Note: the PDK is modified. The flow below ran on IHP SG13G2 with a modified .lib file, in which the cells' delays, pin capacitances and power were randomly rescaled. The results are therefore not those of the original IHP SG13G2. The other PDK files (.lef, .gds, wire RC) are unchanged.

## src/rtl/queue_sequencer_pkg.sv

```systemverilog
// Shared types and default timing for the queue sequencer.
// Holds the controller state encoding, the byte type and the default
// bit period / gap / depth constants used by the top-level parameters.
package queue_sequencer_pkg;

  typedef logic [7:0] byte_t;

  typedef enum logic [2:0] {
    IDLE,
    SEND,
    WGAP,
    DEQ,
    DGAP
  } state_t;

  localparam int DEF_BIT_PERIOD = 15;
  localparam int DEF_GAP_CYCLES = 50;
  localparam int DEF_DEPTH      = 8;

  // Counter width able to hold the larger of the two timing spans.
  function automatic int cnt_width(input int a, input int b);
    return $clog2(((a > b) ? a : b) + 1);
  endfunction

endpackage

```

## src/rtl/rr_arbiter2.sv

```systemverilog
// Two-way round-robin arbiter; grant is combinational from req.
// Latency: 0 cycles (grant), history updates on the accept edge.
// Backpressure: none of its own; history only advances when the caller accepts.
// Ports: clock1M/reset clock and async active-low reset; req[0]=A, req[1]=B;
//        accept = granted requester was taken this cycle; grant one-hot (or 0).
module rr_arbiter2 (
  input  logic       clock1M,
  input  logic       reset,
  input  logic [1:0] req,
  input  logic       accept,
  output logic [1:0] grant
);

  // 1 when B won the most recent accepted grant; reset to B so A wins the first tie.
  logic last_b;

  always_comb begin
    grant = 2'b00;
    if (req[0] && req[1]) begin
      grant = last_b ? 2'b01 : 2'b10;
    end else if (req[0]) begin
      grant = 2'b01;
    end else if (req[1]) begin
      grant = 2'b10;
    end
  end

  always_ff @(posedge clock1M or negedge reset) begin
    if (!reset) begin
      last_b <= 1'b1;
    end else if (accept) begin
      last_b <= grant[1];
    end
  end

endmodule

```

## src/rtl/queue_sequencer.sv

```systemverilog
// Serialises bytes from two producers into a downstream queue and services dequeues.
// Latency: write occupies 8*BIT_PERIOD + GAP_CYCLES clocks; dequeue BIT_PERIOD + GAP_CYCLES.
// Backpressure: ready only in IDLE, for the granted producer, with room and no serviceable dequeue.
// Ports: clock1M, reset (async active-low); req_a/req_b valid/data/ready producers;
//        deq_req/deq_ack/deq_data/deq_err dequeue handshake; q_data_in/q_write_in/
//        q_dequeue_in/q_data_out queue side; occupancy/full/empty fill state.
module queue_sequencer
  import queue_sequencer_pkg::*;
#(
  parameter int BIT_PERIOD = DEF_BIT_PERIOD,
  parameter int GAP_CYCLES = DEF_GAP_CYCLES,
  parameter int DEPTH      = DEF_DEPTH
) (
  input  logic       clock1M,
  input  logic       reset,
  input  logic       req_a_valid,
  input  byte_t      req_a_data,
  output logic       req_a_ready,
  input  logic       req_b_valid,
  input  byte_t      req_b_data,
  output logic       req_b_ready,
  input  logic       deq_req,
  output logic       deq_ack,
  output byte_t      deq_data,
  output logic       deq_err,
  output logic       q_data_in,
  output logic       q_write_in,
  output logic       q_dequeue_in,
  input  byte_t      q_data_out,
  output logic [3:0] occupancy,
  output logic       full,
  output logic       empty
);

  localparam int            CW        = cnt_width(BIT_PERIOD, GAP_CYCLES);
  localparam logic [CW-1:0] BIT_LAST  = CW'(BIT_PERIOD - 1);
  localparam logic [CW-1:0] GAP_LAST  = CW'(GAP_CYCLES - 1);
  localparam logic [3:0]    DEPTH_OCC = 4'(DEPTH);

  state_t        state;
  logic [CW-1:0] cnt;
  logic [2:0]    bit_idx;
  logic [6:0]    shreg;     // remaining bits after the MSB has been driven
  logic          pending;
  logic          live;      // low for the first clock after reset so ready stays 0 in reset
  logic [1:0]    grant;
  logic          deq_now;
  logic          deq_ok;
  logic          can_write;
  logic          accept;
  byte_t         acc_data;

  // A request arriving this cycle counts as pending so IDLE reacts without an extra clock.
  assign deq_now     = pending | deq_req;
  assign deq_ok      = deq_now && (occupancy != 4'd0);
  assign can_write   = live && (state == IDLE) && !deq_ok && (occupancy < DEPTH_OCC);
  assign req_a_ready = can_write && grant[0];
  assign req_b_ready = can_write && grant[1];
  assign accept      = (req_a_valid && req_a_ready) || (req_b_valid && req_b_ready);
  assign acc_data    = grant[1] ? req_b_data : req_a_data;
  assign full        = (occupancy == DEPTH_OCC);
  assign empty       = (occupancy == 4'd0);

  rr_arbiter2 u_arb (
    .clock1M (clock1M),
    .reset   (reset),
    .req     ({req_b_valid, req_a_valid}),
    .accept  (accept),
    .grant   (grant)
  );

  always_ff @(posedge clock1M or negedge reset) begin
    if (!reset) begin
      state        <= IDLE;
      cnt          <= '0;
      bit_idx      <= '0;
      shreg        <= '0;
      pending      <= 1'b0;
      live         <= 1'b0;
      occupancy    <= '0;
      q_data_in    <= 1'b0;
      q_write_in   <= 1'b0;
      q_dequeue_in <= 1'b0;
      deq_ack      <= 1'b0;
      deq_err      <= 1'b0;
      deq_data     <= '0;
    end else begin
      live    <= 1'b1;
      deq_ack <= 1'b0;
      deq_err <= 1'b0;
      // IDLE always consumes the request; elsewhere a single request is latched.
      pending <= (state == IDLE) ? 1'b0 : (pending | deq_req);
      case (state)
        IDLE: begin
          cnt <= '0;
          if (deq_ok) begin
            state        <= DEQ;
            occupancy    <= occupancy - 4'd1;
            q_dequeue_in <= 1'b1;
          end else begin
            if (deq_now) begin
              // Empty queue: answer immediately with an error, deq_data untouched.
              deq_ack <= 1'b1;
              deq_err <= 1'b1;
            end
            if (accept) begin
              state      <= SEND;
              shreg      <= acc_data[6:0];
              bit_idx    <= '0;
              q_write_in <= 1'b1;
              q_data_in  <= acc_data[7];
            end
          end
        end
        SEND: begin
          if (cnt == BIT_LAST) begin
            cnt <= '0;
            if (bit_idx == 3'd7) begin
              state      <= WGAP;
              q_write_in <= 1'b0;
              q_data_in  <= 1'b0;
            end else begin
              bit_idx   <= bit_idx + 3'd1;
              q_data_in <= shreg[6];
              shreg     <= {shreg[5:0], 1'b0};
            end
          end else begin
            cnt <= cnt + 1'b1;
          end
        end
        WGAP: begin
          if (cnt == GAP_LAST) begin
            cnt   <= '0;
            state <= IDLE;
            if (!full) occupancy <= occupancy + 4'd1;
          end else begin
            cnt <= cnt + 1'b1;
          end
        end
        DEQ: begin
          if (cnt == BIT_LAST) begin
            cnt          <= '0;
            state        <= DGAP;
            q_dequeue_in <= 1'b0;
          end else begin
            cnt <= cnt + 1'b1;
          end
        end
        DGAP: begin
          if (cnt == GAP_LAST) begin
            cnt      <= '0;
            state    <= IDLE;
            deq_data <= q_data_out;
            deq_ack  <= 1'b1;
          end else begin
            cnt <= cnt + 1'b1;
          end
        end
        default: state <= IDLE;
      endcase
    end
  end

endmodule

```

## config.mk

```make
export PLATFORM = ihp-sg13g2
export DESIGN_NAME = queue_sequencer
export DESIGN_NICKNAME = d
export VERILOG_FILES = /design/src/rtl/queue_sequencer_pkg.sv /design/src/rtl/rr_arbiter2.sv /design/src/rtl/queue_sequencer.sv
export SDC_FILE = /design/constraint.sdc
export NUM_CORES = 1
export LEC_CHECK = 0
export BUFFER_PORTS_ARGS = -buffer_cell sg13g2_buf_2
export CORE_UTILIZATION = 30
export DETAILED_ROUTE_END_ITERATION = 12
export GPL_TIMING_DRIVEN = 0
export LIB_FILES = /design/modified/sg13g2_stdcell_typ_1p20V_25C.lib
export PLACE_DENSITY = 0.55
export SYNTH_ARGS = -nofsm -noshare
export SYNTH_HDL_FRONTEND = slang
export SYNTH_HIERARCHICAL = 1
export SYNTH_SLANG_ARGS = --single-unit
```

## constraint.sdc

```tcl
create_clock -name clock1M -period 1.51 [get_ports clock1M]
set_clock_uncertainty 0.15 [all_clocks]
set_input_delay 0.0755 -clock clock1M [delete_from_list [all_inputs] [get_ports clock1M]]
set_output_delay 0.0755 -clock clock1M [all_outputs]
set_load 0.02 [all_outputs]
```

## ihp-sg13g2_excerpts/config.mk

```make
# From ihp-sg13g2/config.mk (excerpt)
# A value set with ?= is a default, which the design's own settings replace.
export DONT_USE_CELLS += \
sg13g2_lgcp_1 \
sg13g2_sighold \
sg13g2_slgcp_1 \
sg13g2_dfrbp_2
export CORE_MARGIN ?= 17.5
export PLACE_DENSITY ?= 0.65
export MIN_ROUTING_LAYER    ?= Metal2
export MAX_ROUTING_LAYER    ?= Metal5
```

## ihp-sg13g2_excerpts/tech.lef

```lef
# From ihp-sg13g2/lef/sg13g2_tech.lef (excerpt)
LAYER Metal1
  TYPE ROUTING ;
  DIRECTION HORIZONTAL ;
  PITCH 0.42 ;
  WIDTH 0.16 ;
END Metal1
LAYER Metal2
  TYPE ROUTING ;
  DIRECTION VERTICAL ;
  PITCH 0.48 ;
  WIDTH 0.20 ;
END Metal2
LAYER Metal3
  TYPE ROUTING ;
  DIRECTION HORIZONTAL ;
  PITCH 0.42 ;
  WIDTH 0.20 ;
END Metal3
LAYER Metal4
  TYPE ROUTING ;
  DIRECTION VERTICAL ;
  PITCH 0.48 ;
  WIDTH 0.20 ;
END Metal4
LAYER Metal5
  TYPE ROUTING ;
  DIRECTION HORIZONTAL ;
  PITCH 0.42 ;
  WIDTH 0.20 ;
END Metal5
# From ihp-sg13g2/lef/sg13g2_stdcell.lef (excerpt)
SITE CoreSite
  CLASS CORE ;
  SIZE 0.48 BY 3.78 ;
END CoreSite
```

## ihp-sg13g2_excerpts/setRC.tcl

```tcl
# From ihp-sg13g2/setRC.tcl (excerpt)
# Resistance in kohm and capacitance in pF, per um of wire. Final timing uses extracted values instead.
set_layer_rc -layer Metal2 -resistance 2.53519E-03 -capacitance 1.69121E-04
set_layer_rc -layer Metal3 -resistance 1.54329E-03 -capacitance 1.82832E-04
set_layer_rc -layer Metal4 -resistance 6.31424E-04 -capacitance 1.66454E-04
set_layer_rc -layer Metal5 -resistance 6.84051E-04 -capacitance 8.57431E-05
set_wire_rc -signal -resistance 2.07259E-03 -capacitance 1.73072E-04
set_wire_rc -clock -resistance 2.48603E-03 -capacitance 1.44812E-04
```

## ihp-sg13g2_excerpts/modified/cells.lib

```liberty
/* Modified .lib (not the original IHP SG13G2 values) */
/* An excerpt, not the whole library; the values are the modified ones that the flow read. Cells:
   for some kinds of gate, the type with the most instances after synthesis of the first run. It
   also covers part of the worst setup path after synthesis of the first run. Delay tables are given
   for some arcs of that path, cut to the rows and columns near its slews and loads. Where several
   tables fit an arc's edges, the slowest sets its delay; tables that set no delay on this path are
   left out. The other tables are samples, cut to their first index points. Everything else is left
   out. */
/* /design/modified/sg13g2_stdcell_typ_1p20V_25C.lib (modified) */
library (sg13g2_stdcell_typ_1p20V_25C) {
  delay_model : table_lookup;
  capacitive_load_unit (1,pf);
  leakage_power_unit : "1pW";
  time_unit : "1ns";
  voltage_unit : "1V";
  nom_voltage : 1.2;
  power_lut_template (POWER_7x7ds1) {
    variable_1 : input_transition_time;
    variable_2 : total_output_net_capacitance;
  }
  lu_table_template (TIMING_DELAY_7x7ds1) {
    variable_1 : input_net_transition;
    variable_2 : total_output_net_capacitance;
  }
  power_lut_template (passive_POWER_7x1ds1) {
    variable_1 : input_transition_time;
  }
  cell (sg13g2_a21o_2) {
    area : 14.5152;
    pin (X) {
      direction : "output";
      function : "((A1*A2)+B1)";
      timing () {
        related_pin : "A1";
        timing_sense : positive_unate;
        timing_type : combinational;
        when : "!B1";
        cell_rise (TIMING_DELAY_7x7ds1) {
          index_1 ("0.0186, 0.0966");
          index_2 ("0.001, 0.0468");
          values ( \
            "0.0716896, 0.135906", \
            "0.102929, 0.167634" \
          );
        }
      }
    }
    pin (A1) {
      direction : "input";
      capacitance : 0.00202911;
      rise_capacitance : 0.00200525;
      fall_capacitance : 0.00205298;
    }
    pin (A2) {
      direction : "input";
      capacitance : 0.00202467;
      rise_capacitance : 0.00204361;
      fall_capacitance : 0.00200572;
    }
    pin (B1) {
      direction : "input";
      capacitance : 0.00192397;
      rise_capacitance : 0.00195669;
      fall_capacitance : 0.00189125;
    }
  }
  cell (sg13g2_a22oi_1) {
    area : 10.8486;
    cell_leakage_power : 143.031;
    pin (Y) {
      direction : "output";
      function : "!((A1*A2)+(B1*B2))";
    }
    pin (A1) {
      direction : "input";
      capacitance : 0.00217253;
      rise_capacitance : 0.0021564;
      fall_capacitance : 0.00218865;
    }
    pin (A2) {
      direction : "input";
      capacitance : 0.00216698;
      rise_capacitance : 0.00220294;
      fall_capacitance : 0.00213103;
    }
    pin (B1) {
      direction : "input";
      capacitance : 0.00212651;
      rise_capacitance : 0.00222253;
      fall_capacitance : 0.00203049;
    }
    pin (B2) {
      direction : "input";
      capacitance : 0.00211077;
      rise_capacitance : 0.00215515;
      fall_capacitance : 0.0020664;
    }
  }
  cell (sg13g2_and2_1) {
    area : 9.072;
    cell_leakage_power : 170.636;
    pin (X) {
      direction : "output";
      function : "(A*B)";
      timing () {
        related_pin : "B";
        timing_sense : positive_unate;
        timing_type : combinational;
        cell_rise (TIMING_DELAY_7x7ds1) {
          index_1 ("0.0186, 0.0966, 0.174");
          index_2 ("0.001, 0.0234, 0.039");
          values ( \
            "0.0729903, 0.143898, 0.188796", \
            "0.104835, 0.176556, 0.221512", \
            "0.126546, 0.199501, 0.244515" \
          );
        }
      }
    }
    pin (A) {
      direction : "input";
      capacitance : 0.00223745;
      rise_capacitance : 0.00223905;
      fall_capacitance : 0.00223585;
    }
    pin (B) {
      direction : "input";
      capacitance : 0.00223179;
      rise_capacitance : 0.00227876;
      fall_capacitance : 0.00218481;
    }
  }
  cell (sg13g2_buf_1) {
    area : 7.2576;
    cell_leakage_power : 135.69;
    pin (X) {
      direction : "output";
      function : "A";
    }
    pin (A) {
      direction : "input";
      capacitance : 0.00178808;
      rise_capacitance : 0.00181126;
      fall_capacitance : 0.0017649;
    }
  }
  cell (sg13g2_buf_8) {
    area : 23.5872;
    pin (X) {
      direction : "output";
      function : "A";
      timing () {
        related_pin : "A";
        timing_sense : positive_unate;
        timing_type : combinational;
        cell_rise (TIMING_DELAY_7x7ds1) {
          index_1 ("0.0186, 0.0966");
          index_2 ("0.001, 0.1872, 0.312");
          values ( \
            "0.0474898, 0.109404, 0.146691", \
            "0.0796267, 0.142541, 0.179701" \
          );
        }
      }
    }
    pin (A) {
      direction : "input";
      capacitance : 0.00676697;
      rise_capacitance : 0.00687999;
      fall_capacitance : 0.00665395;
    }
  }
  cell (sg13g2_dfrbpq_1) {
    area : 48.9888;
    cell_leakage_power : 592.199;
    pin (Q) {
      direction : "output";
      function : "IQ";
      timing () {
        related_pin : "CLK";
        timing_sense : non_unate;
        timing_type : rising_edge;
        cell_fall (TIMING_DELAY_7x7ds1) {
          index_1 ("0.0186, 0.0966");
          index_2 ("0.0234, 0.039");
          values ( \
            "0.253033, 0.294915", \
            "0.298692, 0.34074" \
          );
        }
      }
    }
    pin (CLK) {
      direction : "input";
      capacitance : 0.00216035;
      rise_capacitance : 0.00231609;
      fall_capacitance : 0.00197865;
      internal_power () {
        rise_power (passive_POWER_7x1ds1) {
          index_1 ("0.0186, 0.0966");
          values ( \
            "0.0118201, 0.0114067" \
          );
        }
      }
    }
    pin (D) {
      direction : "input";
      capacitance : 0.0011073;
      rise_capacitance : 0.00109943;
      fall_capacitance : 0.00111518;
    }
    pin (RESET_B) {
      direction : "input";
      capacitance : 0.00396759;
      rise_capacitance : 0.00397534;
      fall_capacitance : 0.00396114;
    }
    ff (IQ,IQN) {
      clear : "RESET_B'";
      clocked_on : "CLK";
      next_state : "D";
    }
  }
  cell (sg13g2_inv_1) {
    area : 5.4432;
    cell_leakage_power : 49.1425;
    pin (Y) {
      direction : "output";
      function : "!(A)";
      timing () {
        related_pin : "A";
        timing_sense : negative_unate;
        timing_type : combinational;
        cell_rise (TIMING_DELAY_7x7ds1) {
          index_1 ("0.0186, 0.0966, 0.174");
          index_2 ("0.001, 0.0234, 0.039");
          values ( \
            "0.0172743, 0.0713134, 0.107635", \
            "0.0334601, 0.106998, 0.144767", \
            "0.0415458, 0.135265, 0.177439" \
          );
        }
      }
    }
    pin (A) {
      direction : "input";
      capacitance : 0.00278143;
      rise_capacitance : 0.00283162;
      fall_capacitance : 0.00273124;
    }
  }
  cell (sg13g2_mux2_1) {
    area : 18.144;
    cell_leakage_power : 192.144;
    pin (X) {
      direction : "output";
      function : "(!S*A0)+(S*A1)";
      timing () {
        related_pin : "S";
        timing_sense : negative_unate;
        timing_type : combinational;
        when : "(A0 * !A1)";
        cell_fall (TIMING_DELAY_7x7ds1) {
          index_1 ("0.0186, 0.0966, 0.174");
          index_2 ("0.001, 0.0234");
          values ( \
            "0.164942, 0.243574", \
            "0.20467, 0.283216", \
            "0.229987, 0.308392" \
          );
        }
      }
      internal_power () {
        related_pin : "S";
        rise_power (POWER_7x7ds1) {
          index_1 ("0.0186, 0.0966");
          index_2 ("0.001, 0.0234");
          values ( \
            "0.00907677, 0.00945737", \
            "0.00898543, 0.00934673" \
          );
        }
      }
    }
    pin (A0) {
      direction : "input";
      capacitance : 0.00228005;
      rise_capacitance : 0.00231487;
      fall_capacitance : 0.00224523;
    }
    pin (A1) {
      direction : "input";
      capacitance : 0.00236538;
      rise_capacitance : 0.00240006;
      fall_capacitance : 0.0023307;
    }
    pin (S) {
      direction : "input";
      capacitance : 0.00414125;
      rise_capacitance : 0.0041792;
      fall_capacitance : 0.0041033;
    }
  }
  cell (sg13g2_nand2_1) {
    area : 7.2576;
    cell_leakage_power : 55.247;
    pin (Y) {
      direction : "output";
      function : "!(A*B)";
      timing () {
        related_pin : "A";
        timing_sense : negative_unate;
        timing_type : combinational;
        cell_rise (TIMING_DELAY_7x7ds1) {
          index_1 ("0.0186, 0.0966, 0.174");
          index_2 ("0.001, 0.0234, 0.039");
          values ( \
            "0.020219, 0.0773057, 0.115785", \
            "0.038898, 0.115267, 0.155119", \
            "0.0482196, 0.145344, 0.189956" \
          );
        }
      }
    }
    pin (A) {
      direction : "input";
      capacitance : 0.00225103;
      rise_capacitance : 0.00228356;
      fall_capacitance : 0.00221849;
    }
    pin (B) {
      direction : "input";
      capacitance : 0.00232293;
      rise_capacitance : 0.0024149;
      fall_capacitance : 0.00223096;
    }
  }
  cell (sg13g2_nor2_1) {
    area : 7.2576;
    cell_leakage_power : 69.6557;
    pin (Y) {
      direction : "output";
      function : "!(A+B)";
    }
    pin (A) {
      direction : "input";
      capacitance : 0.00243254;
      rise_capacitance : 0.00240974;
      fall_capacitance : 0.00245534;
    }
    pin (B) {
      direction : "input";
      capacitance : 0.00233525;
      rise_capacitance : 0.00239422;
      fall_capacitance : 0.00227627;
    }
  }
  cell (sg13g2_nor4_2) {
    area : 21.7728;
    pin (Y) {
      direction : "output";
      function : "!(A+B+C+D)";
      timing () {
        related_pin : "B";
        timing_sense : negative_unate;
        timing_type : combinational;
        cell_rise (TIMING_DELAY_7x7ds1) {
          index_1 ("0.0186, 0.0966");
          index_2 ("0.001, 0.0468");
          values ( \
            "0.0925697, 0.331652", \
            "0.114642, 0.35488" \
          );
        }
      }
    }
    pin (A) {
      direction : "input";
      capacitance : 0.0046071;
      rise_capacitance : 0.00455388;
      fall_capacitance : 0.00466032;
    }
    pin (B) {
      direction : "input";
      capacitance : 0.00457373;
      rise_capacitance : 0.00455985;
      fall_capacitance : 0.0045876;
    }
    pin (C) {
      direction : "input";
      capacitance : 0.00453765;
      rise_capacitance : 0.00456012;
      fall_capacitance : 0.00451518;
    }
    pin (D) {
      direction : "input";
      capacitance : 0.00442718;
      rise_capacitance : 0.00457494;
      fall_capacitance : 0.00427941;
    }
  }
  cell (sg13g2_o21ai_1) {
    area : 9.072;
    cell_leakage_power : 167.165;
    pin (Y) {
      direction : "output";
      function : "!((A1+A2)*B1)";
      timing () {
        related_pin : "A1";
        timing_sense : negative_unate;
        timing_type : combinational;
        cell_rise (TIMING_DELAY_7x7ds1) {
          index_1 ("0.0186, 0.0966, 0.174");
          index_2 ("0.001, 0.0234, 0.039");
          values ( \
            "0.0748625, 0.250462, 0.370702", \
            "0.10679, 0.286756, 0.407313", \
            "0.12755, 0.317817, 0.438815" \
          );
        }
      }
      internal_power () {
        related_pin : "B1";
        rise_power (POWER_7x7ds1) {
          index_1 ("0.0186, 0.0966, 0.174");
          index_2 ("0.001, 0.0234, 0.039");
          values ( \
            "0.00167436, 0.0021821, 0.00217457", \
            "0.00152273, 0.00194875, 0.00198728", \
            "0.00166932, 0.00180573, 0.00194054" \
          );
        }
      }
    }
    pin (A1) {
      direction : "input";
      capacitance : 0.00256238;
      rise_capacitance : 0.00263278;
      fall_capacitance : 0.00249198;
    }
    pin (A2) {
      direction : "input";
      capacitance : 0.00253886;
      rise_capacitance : 0.00268093;
      fall_capacitance : 0.00239678;
    }
    pin (B1) {
      direction : "input";
      capacitance : 0.00243932;
      rise_capacitance : 0.00250771;
      fall_capacitance : 0.00237093;
    }
  }
  cell (sg13g2_or2_1) {
    area : 9.072;
    cell_leakage_power : 75.8307;
    pin (X) {
      direction : "output";
      function : "(A+B)";
    }
    pin (A) {
      direction : "input";
      capacitance : 0.00241938;
      rise_capacitance : 0.00241011;
      fall_capacitance : 0.00242863;
    }
    pin (B) {
      direction : "input";
      capacitance : 0.00225118;
      rise_capacitance : 0.00230198;
      fall_capacitance : 0.00220036;
    }
  }
  cell (sg13g2_or2_2) {
    area : 10.8864;
    pin (X) {
      direction : "output";
      function : "(A+B)";
      timing () {
        related_pin : "A";
        timing_sense : positive_unate;
        timing_type : combinational;
        cell_rise (TIMING_DELAY_7x7ds1) {
          index_1 ("0.174, 0.3294");
          index_2 ("0.001, 0.0468, 0.078");
          values ( \
            "0.105107, 0.162488, 0.196033", \
            "0.137003, 0.197537, 0.230945" \
          );
        }
      }
    }
    pin (A) {
      direction : "input";
      capacitance : 0.00240697;
      rise_capacitance : 0.00239548;
      fall_capacitance : 0.00241846;
    }
    pin (B) {
      direction : "input";
      capacitance : 0.00223796;
      rise_capacitance : 0.00228931;
      fall_capacitance : 0.0021866;
    }
  }
  cell (sg13g2_tiehi) {
    area : 7.2576;
    cell_leakage_power : 50.5175;
    pin (L_HI) {
      direction : "output";
      function : "1";
    }
  }
  cell (sg13g2_xnor2_1) {
    area : 14.5152;
    cell_leakage_power : 198.662;
    pin (Y) {
      direction : "output";
      function : "!(A^B)";
      timing () {
        related_pin : "A";
        timing_sense : non_unate;
        timing_type : combinational;
        cell_rise (TIMING_DELAY_7x7ds1) {
          index_1 ("0.0186, 0.0966, 0.174");
          index_2 ("0.001, 0.0234, 0.039");
          values ( \
            "0.0451488, 0.154724, 0.229368", \
            "0.0680084, 0.181424, 0.25637", \
            "0.0822092, 0.204485, 0.280078" \
          );
        }
      }
    }
    pin (A) {
      direction : "input";
      capacitance : 0.00562179;
      rise_capacitance : 0.00565498;
      fall_capacitance : 0.0055886;
    }
    pin (B) {
      direction : "input";
      capacitance : 0.00508831;
      rise_capacitance : 0.00510961;
      fall_capacitance : 0.00506701;
    }
  }
}
```

The following results are with the modified .lib, not the original.
Cells and area after synthesis of the first run, for the excerpt's cell types
- cells by type (cell type ; count ; area (µm²)):
    dfrbpq_1 ; 39 ; 1910.6
    o21ai_1 ; 30 ; 272.2
    nor2_1 ; 23 ; 166.9
    nand2_1 ; 16 ; 116.1
    inv_1 ; 13 ; 70.8
    mux2_1 ; 11 ; 199.6
    a22oi_1 ; 11 ; 119.3
    and2_1 ; 8 ; 72.6
    buf_1 ; 6 ; 43.5
    xnor2_1 ; 5 ; 72.6
    or2_1 ; 4 ; 36.3
    nor4_2 ; 3 ; 65.3
    buf_8 ; 1 ; 23.6
    a21o_2 ; 1 ; 14.5
    or2_2 ; 1 ; 10.9
    tiehi ; 1 ; 7.3
    other types (14) ; 61 ; 664.1
    total ; 234 ; 3866.1

Worst setup path after synthesis of the first run, arc by arc
No wires, ideal clock.
- kind: register to register
- clock arrival at the launching flip-flop: 0.0000 ns
- arc by arc (cell type ; pins ; edges ; input slew (ns) ; output load (pF) ; arc delay (ns)):
    dfrbpq_1 ; CLK to Q ; rise to fall ; 0.0000 ; 0.0332 ; 0.2686
    buf_16 ; A to X ; fall to fall ; 0.1306 ; 0.0249 ; 0.0981
    nor4_2 ; B to Y ; fall to rise ; 0.0212 ; 0.0248 ; 0.2176
    or2_2 ; A to X ; rise to rise ; 0.2365 ; 0.0110 ; 0.1307
    a21o_2 ; A1 to X ; rise to rise ; 0.0343 ; 0.0071 ; 0.0866
    and2_1 ; B to X ; rise to rise ; 0.0286 ; 0.0069 ; 0.0957
    buf_8 ; A to X ; rise to rise ; 0.0446 ; 0.0220 ; 0.0652
    mux2_1 ; S to X ; rise to fall ; 0.0218 ; 0.0011 ; 0.1670
- arrival time: 1.1293 ns
- required time: 1.2099 ns
- setup slack: 0.0806 ns

The following results are with the modified .lib, not the original.
==> parameters.txt, run 1 <==
Parameter                              Value

Outcome
  Outcome    finished, final reports clean

STA
  Count of endpoints failing hold in the final timing report    0
  Share of the clock period used by the worst path after layout    between 90 and 100%
  Max-slew headroom at the worst pin    between 90% and 100%
  Setup Viol. Count Final    0
  Crit path time final    roughly 1500 ps
  Count of pins over their slew limit    0
  Actual slew at the worst max-slew pin    a little under 200 ps
  Fmax    a little under 700 MHz
  Final hold slack    slightly above 40 ps
  Final setup margin    about 36 ps
  Number of max-fanout violations in the final report    0

Routing
  Vias per inst    roughly 5.8
  Remaining number of nets flagged by the antenna check after routing    0
  First-pass DRT Iterations    4
  Via count    roughly 1900
  DRC    0
  Routed wire length    between 7 and 8 mm
  Number of design-rule violations left by the first detailed-router iteration    66
  Routed len/inst    23.8 µm

Min path
  Critical hold path startpoint    req_a_data[3]
  Endpoint of the worst hold-timing path    shreg[3]
  Number of cells on the worst hold path    5
  Type of the worst min-delay path    primary input to register

Global route
  Largest net degree at the start of global routing    9
  Aggregate global routing overflow    0
  GRT Total Usage    4.88%
  Number of antenna violations at the first check in global routing    0
  Via count of the first global-routing pass    1953
  First-pass GRT wire length    approximately 12 mm

Worst setup path
  Highest-delay cell along the critical path    dlygate4sd3_1
  Crit path launch type    primary input
  Category of the most critical setup path    primary input to register
  Largest fanout on the critical path    8
  Worst reg2reg setup slack    50 ps
  Peak per-stage delay on the critical path    between 300 and 400 ps
  FF-to-FF Start    u_arb/last_b
  CP Data Required Time    between 1000 and 1500 ps
  Element type at the critical path end    register
  Count of cells along the worst register-to-register path    10
  CP cell instances    dlygate4sd3_1 -> buf_2 -> nand2b_1 -> and2_1 -> buf_8 -> a22oi_1 -> nor3_2 -> a21o_2 -> and2_1 -> buf_8 -> buf_4 -> mux2_1
  Critical register-to-register path endpoint    q_data_in
  Arrival time of the worst setup path    1350 ps

Logic synthesis
  Synth cell types    30
  Biggest area consumer among synthesized cells    dfrbpq_1
  Syn avg cell area    16.5 µm²
  Post-synth net total    263
  Number of storage elements in the synthesis netlist    39
  Area contributors post-synth    dfrbpq_1 (49%), o21ai_1 (7.0%), mux2_1 (5.2%)
  Ys Warns    4
  Mapped Cells    roughly 230
  Mapped cell area    between 0.003 and 0.004 mm²
  Area fraction of the dominant cell type after synthesis    49.4%
  Share of the yosys chip area belonging to registers    around half

Place
  Gpl congestion    between 0.4 and 0.5
  Worst setup slack after placement    -72.0 ps
  Total placed cells including tap cells    about 300
  DPL Wire Length    slightly below 6 mm
  Total cell area at the placement stage    0.00440 mm²
  Quantity of I/O buffers inserted on ports    49

Floorplanning
  Die outline height    149 µm
  Tap Count    0
  Row count    29
  Initial standard-cell utilization of the core    31.3%
  DIE WIDTH    149 µm
  Std-Cell Core Area    roughly 0.012 mm²
  Total die area    approximately 0.022 mm²
  I/O pin total    50

Final layout
  Number of cells in the finished layout apart from fillers    between 300 and 400
  Fill cells    between 700 and 800
  Antenna fix cells    0
  Layout net count    355
  Share of final-layout standard cells stronger than drive strength 1    between 20 and 25%
  Area Growth Syn to Fin    25.1%
  Final Cell Area    roughly 0.0048 mm²

Pwr
  IR drop worst, VDD    between 6000 and 7000 µV
  Total power draw    0.00214 W
  Power density cells    approximately 440 mW/mm²
  P_leak    approximately 450 nW

Clocking
  Total number of clock tree sinks    39
  H-tree levels    3
  Worst-skew pair later-pin latency    180 ps
  TritonCTS buffer count    9
  Clock buffer depth    2
  Post-CTS clock slew at the launch and capture registers of the worst setup and hold paths    around 30 ps
  Clock tree from TritonCTS    done
  Clock root buffer    buf_4

Run
  Total of max-cap violations    0
==> cell usage in the layout, fill, tap and decap left out, types with 11 or more instances in the layout <==
cell / count
a22oi_1: 11
buf_1: 22
buf_2: 54
dfrbpq_1: 39
dlygate4sd3_1: 13
inv_1: 13
mux2_1: 11
nand2_1: 16
nand2b_1: 12
nor2_1: 22
o21ai_1: 30
==> cells in the mapped netlist <==
cell type	count
a21o_1	8
a21o_2	1
a21oi_1	10
a22oi_1	11
and2_1	8
and3_1	2
buf_1	6
buf_16	1
buf_2	3
buf_8	1
dfrbpq_1	39
inv_1	13
mux2_1	11
nand2_1	16
nand2b_1	12
nand3_1	8
nand4_1	3
nor2_1	23
nor2_2	1
nor2b_1	2
nor3_1	4
nor4_1	2
nor4_2	3
o21ai_1	30
or2_1	4
or2_2	1
or4_1	1
tiehi	1
xnor2_1	5
xor2_1	4
==> how the worst max path moves through the flow <==
stage                             from         to  slack, ps  cells past startpoint
after floorplan           occupancy[0]  q_data_in         80                      7
after global placement    u_arb/last_b  q_data_in        120                      9
after global routing      u_arb/last_b  q_data_in         -5                     10
final                      req_a_valid  q_data_in         40                     12
after CTS                       cnt[1]  q_data_in          2                      7
after detailed placement  u_arb/last_b  q_data_in        -70                     10
==> cell type report <==
| type | count | area (µm²) | area share, % |
|---|---|---|---|
| plain buffers | 11 | 154 | 3.19 |
| clock buffers | 10 | 140 | 2.89 |
| inverters | 13 | 70.8 | 1.46 |
| multi-input cells | 170 | 1750 | 36.2 |
| flip-flops and latches | 39 | 1910 | 39.5 |
| tie cells | 1 | 7.26 | 0.150 |
| repair buffers | 81 | 806 | 16.7 |
==> power by group <==
part | total, W | internal [W] | switching [W]
logic | 0.000120 | 0.0000837 | 0.0000358
registers | 0.00144 | 0.00144 | 0.000000132
clock network | 0.000576 | 0.000370 | 0.000206
==> through the flow <==
| stage | setup TNS (ps) | utilization [%] |
|---|---|---|
| final | 0 | 39.1 |
| after global routing | -4.89 | 39.1 |
| after CTS | 0 | 38.4 |
| after detailed placement | -72.0 | 35.6 |
| after global placement | 0 | 34.9 |
| after floorplan | 0 | - |
==> state kept, by name (all words and copies together) (netlist names), 3 cells and up <==
register   flops
bit_idx        3
cnt            6
shreg          7
deq_data       8
occupancy      4
state          3
==> cell families (layout without fill, tap and decap cells) <==
kind of cell,Yosys count,after routing,share of synthesized area (%)
other,1,1,0.188
xor gates and xnor gates,9,9,3.38
AOI/OAI and AO/OA,60,60,15.5
and+or+nand+nor,90,90,20.9
muxes,11,11,5.16
DFF,39,39,49.4
buffers and inverters,24,115,5.44
==> per-layer routing <==
layer	part of all wire (%)	wire, µm	track usage, %	vias to the layer above
Metal3	45	3530	8.09	19
Metal5	0	0	0	-
Metal1	-	-	-	1016
Metal2	53	4150	11.8	844
Metal4	0.99	77	0.0836	0
==> what timing repair did <==
item	in CTS	in global routing
setup endpoints to repair	1	11
endpoints found under the hold margin	11	1
setup buffers	0	7
gates resized for setup	2	5
pin swaps	0	5
hold buffers	12	1
==> worst max-delay path: cells and delay by family <==
family	cells	cell delay, ps
buf+inv	5	590
simple gates	4	340
mux	1	180
compound gates	2	170
Note: power is estimated with default switching activity, not from simulation.
==> run 2, diff against run 1 <==
--- a/config.mk
+++ b/config.mk
@@ -5,6 +5,7 @@
 export SDC_FILE = /design/constraint.sdc
 export NUM_CORES = 1
 export LEC_CHECK = 0
+export ABC_AREA = 1
 export BUFFER_PORTS_ARGS = -buffer_cell sg13g2_buf_2
 export CORE_UTILIZATION = 30
 export DETAILED_ROUTE_END_ITERATION = 12
The following results are with the modified .lib, not the original.
==> run 2 against run 1 <==
Effect of this change:
- non-clock buffer count fell by 11
- combinational power rose by 4%
- via count fell by 2.3%
- first-iteration DRC count rose by 32%
- critical path depth fell by 3
- maximum frequency rose by 8.3%
- sequential power barely moved
- critical path type is now register to register
- largest power group unchanged
- highest routed layer unchanged
==> parameters.txt, run 2 <==
Parameter                              Value

Outcome
  Outcome    finished, final reports clean

Worst setup path
  Largest fanout on the critical path    8 (unchanged)
  CP Data Required Time    1400 ps (about the same)
  Count of cells along the worst register-to-register path    9 (-1)
  Worst reg2reg setup slack    150 ps (+100 ps)
  FF-to-FF Start    state[2]
  Element type at the critical path end    register
  Critical register-to-register path endpoint    shreg[2]
  Category of the most critical setup path    register to register
  Crit path launch type    register
  Arrival time of the worst setup path    1250 ps (-100 ps)

Floorplanning
  I/O pin total    50 (unchanged)
  Die outline height    148 µm (-0.58%)
  Std-Cell Core Area    0.0123 mm² (-0.43%)
  Total die area    0.0218 mm² (-1.1%)
  DIE WIDTH    148 µm (-0.58%)
  Tap Count    0 (unchanged)
  Initial standard-cell utilization of the core    30.9% (-0.34 points)
  Row count    29 (unchanged)

Pwr
  Combinational cell fraction of total power    5.8% (+0.2 points)
  Power density cells    463 mW/mm² (+4.9%)
  P_leak    445 nW (-0.87%)
  Total internal power    0.00192 W (+1.6%)
  Switch Pwr    0.000245 W (+1.3%)
  IR drop worst, VDD    4730 µV (-25%)
  Switching part of the total    11.3% (-0.030 points)
  Sequential share of power    67.9% (+0.4 points)
  Part of the total power dissipated in the clock network    26.4% (-0.6 points)

Min path
  Type of the worst min-delay path    primary input to register
  Endpoint of the worst hold-timing path    shreg[0]
  Number of cells on the worst hold path    5 (unchanged)
  Critical hold path startpoint    req_a_data[0]

Routing
  Routed len/inst    22.4 µm (-6.2%)
  Via count    1836 (-2.3%)
  Vias per inst    5.51 (-4.6%)
  DRC    0 (unchanged)
  First-pass DRT Iterations    4 (unchanged)
  Number of design-rule violations left by the first detailed-router iteration    87 (+32%)
  Remaining number of nets flagged by the antenna check after routing    0 (unchanged)
  Routed wire length    7.45 mm (-3.9%)

Place
  Gpl congestion    0.538 (+14%)
  DPL Wire Length    5.77 mm (-1.3%)
  Quantity of I/O buffers inserted on ports    49 (unchanged)
  Worst setup slack after placement    180 ps (+252 ps)

Clocking
  TritonCTS buffer count    9 (unchanged)
  Number of gates resized after CTS    0 (-2)
  Clock buffer depth    2 (unchanged)
  Total number of clock tree sinks    39 (unchanged)
  Worst-skew pair later-pin latency    180 ps (about the same)
  Post-CTS clock slew at the launch and capture registers of the worst setup and hold paths    30 ps (about the same)
  Clock tree from TritonCTS    done
  H-tree levels    3 (unchanged)
  Clock root buffer    buf_4

Final layout
  Top library cells by usage in the layout, fill and taps aside    buf_2 (55), nand2_1 (50), dfrbpq_1 (39)
  Antenna fix cells    0 (unchanged)
  Area Growth Syn to Fin    23.0%
  Register name with the most flops    deq_data
  Share of final-layout standard cells stronger than drive strength 1    25.2% (+2.1 points)
  Registers with the most flip-flops    deq_data: 8 flops, shreg: 7 flops, cnt: 6 flops
  Most common library cell in the layout ignoring fill and taps    buf_2
  Layout net count    363 (+2.3%)
  Fin util    38.0% (-1.1 points)
  Flip-flop count of the largest register after layout    8 (unchanged)

Logic synthesis
  Synth cell types    27 (-10%)
  Mapped cell area    0.00381 mm² (-1.5%)
  Syn avg cell area    15.3 µm² (-7.4%)
  Area fraction in and, or, nand and nor cells after synthesis    29.0% (+8.1 points)
  Area fraction of the dominant cell type after synthesis    50.2% (+0.75 points)
  Post-synth net total    278 (+5.7%)
  Biggest area consumer among synthesized cells    dfrbpq_1
  Largest family of logic cells by synthesized area    simple AND/OR/NAND/NOR gates
  XOR/XNOR share of the synthesized area    1.91% (-1.5 points)
  Number of storage elements in the synthesis netlist    39 (unchanged)
  Area contributors post-synth    dfrbpq_1 (50%), nand2_1 (9.5%), a21oi_1 (4.3%)
  Most common library cells after synthesis    nand2_1 (50), dfrbpq_1 (39), inv_1 (19)
  Mapped Cells    249 (+6.4%)
  Ys Warns    4 (unchanged)
  Post-synthesis compound-gate area fraction    8.81% (-6.7 points)
  Cell with the most instances after synthesis    nand2_1
  Multiplexer share of the synthesized area    4.29% (-0.87 points)
  Share of the yosys chip area belonging to registers    50.2% (+0.75 points)
  Synth Flop Type    dfrbpq_1

STA
  Max-slew headroom at the worst pin    89.3% (-2.8 points)
  Setup Viol. Count Final    0 (unchanged)
  Fmax    734 MHz (+8.3%)
  Actual slew at the worst max-slew pin    268 ps (+70.3 ps)
  Count of endpoints failing hold in the final timing report    0 (unchanged)
  Setup TNS    0 ps (unchanged)
  Count of pins over their slew limit    0 (unchanged)
  Share of the clock period used by the worst path after layout    90.2% (-7.4 points)
  Number of max-fanout violations in the final report    0 (unchanged)
  Final setup margin    148 ps (+112 ps)
  Unrepaired setup endpoints after global routing    false
  Crit path time final    1360 ps (-112 ps)

Global route
  First-pass GRT wire length    12.0 mm (-1.3%)
  Aggregate global routing overflow    0 (unchanged)
  Largest net degree at the start of global routing    9 (unchanged)
  GRT Total Usage    4.91% (+0.031 points)
  Via count of the first global-routing pass    1962 (+0.46%)
  Number of antenna violations at the first check in global routing    0 (unchanged)

Run
  Total of max-cap violations    0 (unchanged)
-- run 2: cell count changes after synthesis, sizes merged, moves of 5 or more --
cell    delta
a21o       -7
a21oi      +9
a22oi      -8
and2       -7
inv       +12
nand2     +41
nand2b     -7
nand4      +8
nor2       -6
nor2b     +14
o21ai     -19
or2        -5
-- run 2: how the worst max path moves through the flow --
stage | to | startpoint | slack [ps] | cells after the start
after global routing | shreg[2] | state[2] | 20 | 9
after global placement | occupancy[3] | state[1] | 260 | 6
after detailed placement | shreg[3] | state[1] | 180 | 10
after floorplan | occupancy[3] | occupancy[1] | 350 | 6
final | shreg[2] | state[2] | 150 | 9
after CTS | shreg[2] | state[2] | 150 | 9
-- run 2: worst max-delay path, cell delays in order, from the launching register on --
cell	delay (ps)
dfrbpq_1	270
nor2_2	100
nand2_2	70
a21oi_2	80
nand4_1	110
nand3_1	100
buf_2	90
buf_1	120
nand4_1	100
nand2_1	50
-- run 2: layout make-up --
type                            count  area (µm²)
Timing Repair Buffer               74         735
Buffer                              7        59.9
Tie cell                            1        7.26
Fill cell                         800        7630
Multi-Input combinational cell    177        1680
Inverter                           25         154
Clock buffer                       10         140
Sequential cell                    39        1910
-- run 2: through the flow --
stage	power, W	std cells	area (µm²)	hold slack (ps)
floorplan	0.00152	249	3810	42.9
global route	0.00223	333	4680	15.2
detailed placement	0.00158	311	4350	138
CTS	0.00219	333	4680	2.47
global placement	0.00158	298	4250	135
finish	0.00217	333	4680	9.29
-- run 2: per-layer routing --
| layer | wire length (µm) | part of all wire [%] | global-route usage, % |
|---|---|---|---|
| Metal5 | 0 | 0 | 0 |
| Metal4 | 157 | 2.1 | 0.0846 |
| Metal3 | 3380 | 45 | 8.12 |
| Metal2 | 3910 | 52 | 11.9 |
-- run 2: cell families (layout without fill, tap and decap cells) --
logic type / after synthesis / in the layout
AOI/OAI and AO/OA: 35 / 35
muxes: 9 / 9
and+or+nand+nor: 128 / 128
other: 1 / 1
buffers and inverters: 32 / 116
xor gates and xnor gates: 5 / 5
DFF: 39 / 39
-- run 2: power by group through the flow --
stage	Clock [W]	Sequential [W]	Combinational, W
2_1_floorplan	0	0.00149	0.0000226
3_3_place_gp	0	0.00149	0.0000900
3_5_place_dp	0	0.00149	0.0000980
4_1_cts	0.000590	0.00147	0.000126
5_1_grt	0.000626	0.00147	0.000136
6_report	0.000572	0.00147	0.000125
-- run 2: timing repair --
| item | 4_1_cts | 5_1_grt |
|---|---|---|
| endpoints found under the hold margin | 11 | 0 |
| setup buffers | 0 | 0 |
| hold buffers | 12 | 0 |
==> run 3, diff against run 2 <==
--- a/config.mk
+++ b/config.mk
@@ -7,6 +7,7 @@
 export LEC_CHECK = 0
 export ABC_AREA = 1
 export BUFFER_PORTS_ARGS = -buffer_cell sg13g2_buf_2
+export CORE_MARGIN = 24
 export CORE_UTILIZATION = 30
 export DETAILED_ROUTE_END_ITERATION = 12
 export GPL_TIMING_DRIVEN = 0
The following results are with the modified .lib, not the original.
==> run 3 against run 2 <==
Effect of this change:
- clock power about the same
- sequential share of layout area decreased by 0.14 points
- worst setup slack improved by 25 ps
- clock-buffer cell count unchanged
- critical path type is now primary input to register
- largest cell class unchanged
==> parameters.txt, run 3 (synthesis results as in run 2) <==
Parameter                              Value

Worst setup path
  Buffering stage count on the worst path with inverters included    5 (+3)
  CP cell instances    dlygate4sd3_1 -> buf_2 -> nand2_2 -> nand2_1 -> buf_1 -> nand4_1 -> nand3_1 -> buf_2 -> buf_1 -> nand4_1 -> nand2_1
  Largest fanout on the critical path    8 (unchanged)
  CP Data Required Time    1400 ps (about the same)
  Highest-delay cell along the critical path    dlygate4sd3_1
  Category of the most critical setup path    primary input to register
  Crit-path leading delay family    buffers and inverters
  Peak per-stage delay on the critical path    290 ps (+20 ps)
  Crit path launch type    primary input
  Arrival time of the worst setup path    1220 ps (-30 ps)
  Worst reg2reg setup slack    180 ps (+30 ps)
  Element type at the critical path end    register

Routing
  Number of design-rule violations left by the first detailed-router iteration    70 (-20%)
  WL Metal4    31 µm (-80%)
  Metal3 wirelength from detailed routing    3.50 mm (+3.6%)
  Remaining number of nets flagged by the antenna check after routing    0 (unchanged)
  Routed wire length    7.51 mm (+0.82%)
  DRC    0 (unchanged)
  Via count    1798 (-2.1%)
  WL Metal2    3.97 mm (+1.6%)
  Vias per inst    5.38 (-2.4%)
  First-pass DRT Iterations    4 (unchanged)
  Routed len/inst    22.5 µm (+0.52%)

Clocking
  TritonCTS buffer count    9 (unchanged)
  Number of gates resized after CTS    0 (unchanged)
  Clock root buffer    buf_4
  Post-CTS clock slew at the launch and capture registers of the worst setup and hold paths    30 ps (about the same)
  Clock tree from TritonCTS    done
  Clock buffer depth    2 (unchanged)
  Worst-skew pair later-pin latency    180 ps (about the same)
  H-tree levels    3 (unchanged)
  Total number of clock tree sinks    39 (unchanged)

Place
  DPL Wire Length    5.95 mm (+3.1%)
  Total placed cells including tap cells    311 (unchanged)
  Quantity of I/O buffers inserted on ports    49 (unchanged)
  Gpl congestion    0.492 (-8.5%)

Final layout
  Fill cells    795 (-0.63%)
  Top library cells by usage in the layout, fill and taps aside    buf_2 (55), nand2_1 (50), dfrbpq_1 (39)
  Layout net count    364 (+0.28%)
  Sequential Area    0.00191 mm² (unchanged)
  Area Growth Syn to Fin    23.4%
  Register name with the most flops    deq_data
  Number of cells in the finished layout apart from fillers    334 (+0.30%)
  Area of the multi-input gates    0.00168 mm² (unchanged)
  Share of final-layout standard cells stronger than drive strength 1    25.1% (-0.076 points)
  Antenna fix cells    0 (unchanged)
  Most common library cell in the layout ignoring fill and taps    buf_2
  Flip-flop count of the largest register after layout    8 (unchanged)
  Registers with the most flip-flops    deq_data: 8 flops, shreg: 7 flops, cnt: 6 flops

Min path
  Type of the worst min-delay path    primary input to register

Global route
  Largest net degree at the start of global routing    9 (unchanged)
  First-pass GRT wire length    12.1 mm (+0.24%)
  GRT Total Usage    4.18% (-0.73 points)
  Number of antenna violations at the first check in global routing    0 (unchanged)
  Aggregate global routing overflow    0 (unchanged)
  Via count of the first global-routing pass    1966 (+0.20%)

STA
  Share of the clock period used by the worst path after layout    88.5% (-1.6 points)
  Number of max-fanout violations in the final report    0 (unchanged)
  Actual slew at the worst max-slew pin    265 ps (-3.36 ps)
  Final hold slack    34.0 ps (+24.7 ps)
  Count of pins over their slew limit    0 (unchanged)
  Unrepaired setup endpoints after global routing    false
  Setup Viol. Count Final    0 (unchanged)
  Crit path time final    1340 ps (-24.8 ps)
  Setup TNS    0 ps (unchanged)
  Fmax    748 MHz (+1.9%)
  Max-slew headroom at the worst pin    89.4% (+0.13 points)
  Count of endpoints failing hold in the final timing report    0 (unchanged)

Floorplanning
  I/O pin total    50 (unchanged)
  Tap Count    0 (unchanged)
  Std-Cell Core Area    0.0123 mm² (unchanged)
  Row count    29 (unchanged)
  Die outline height    161 µm (+8.8%)
  Initial standard-cell utilization of the core    30.9% (unchanged)
  DIE WIDTH    161 µm (+8.8%)
  Total die area    0.0258 mm² (+18%)

Outcome
  Outcome    finished, final reports clean

Run
  Total of max-cap violations    0 (unchanged)

Pwr
  IR drop worst, VDD    8950 µV (+89%)
  Total power draw    0.00217 W (about the same)
  Power density cells    462 mW/mm² (-0.29%)
  P_leak    446 nW (+0.19%)
[run 3: what timing repair did]
| item | in CTS | in global routing |
|---|---|---|
| hold buffers | 13 | 0 |
| setup buffers | 0 | 0 |
| endpoints found under the hold margin | 12 | 0 |
[run 3: where the power goes]
group / switching (W) / internal [W] / total, W
sequential: 0.00000324 / 0.00147 / 0.00147
combinational: 0.0000395 / 0.0000888 / 0.000128
clock: 0.000200 / 0.000369 / 0.000570
total: 0.000243 / 0.00193 / 0.00217
[run 3: cell type report]
type                    instances  area share (%)
plain buffers                   7            1.27
clock buffers                  10            2.97
inverters                      25            3.28
multi-input cells             177            35.7
flip-flops and latches         39            40.7
tie cells                       1           0.154
repair buffers                 75            16.0
[run 3: stage by stage]
stage / util (%) / setup slack, ps / cell area [µm²]
floorplan: - / 349 / 3810
CTS: 38.2 / 171 / 4700
detailed placement: 35.3 / 184 / 4350
global placement: 34.5 / 269 / 4250
global route: 38.2 / 34.5 / 4700
finish: 38.2 / 173 / 4700
[run 3: routing by layer]
metal   part of all wire, %  GRT usage (%)
Metal5                    0              0
Metal2                   53           9.74
Metal4                 0.41              0
Metal3                   47           7.25
[run 3: worst reg2reg max path: stages (launching register included)]
cell and delay [ps]:
dfrbpq_1 270, nor2_2 90, nand2_2 70, a21oi_2 80, nand4_1 100, nand3_1 90, buf_2 80, buf_1 110
nand4_1 90, nand2_1 50
[run 3: worst paths after layout]
kind | to | cells past startpoint | from
setup / recovery | shreg[3] | 11 | req_b_valid
hold / removal | shreg[4] | 5 | req_b_data[4]
setup reg to reg | shreg[3] | 9 | state[2]
hold reg to reg | q_data_in | 2 | q_data_in
max in group asynchronous | bit_idx[0] | 4 | reset
min in group asynchronous | state[1] | 3 | reset
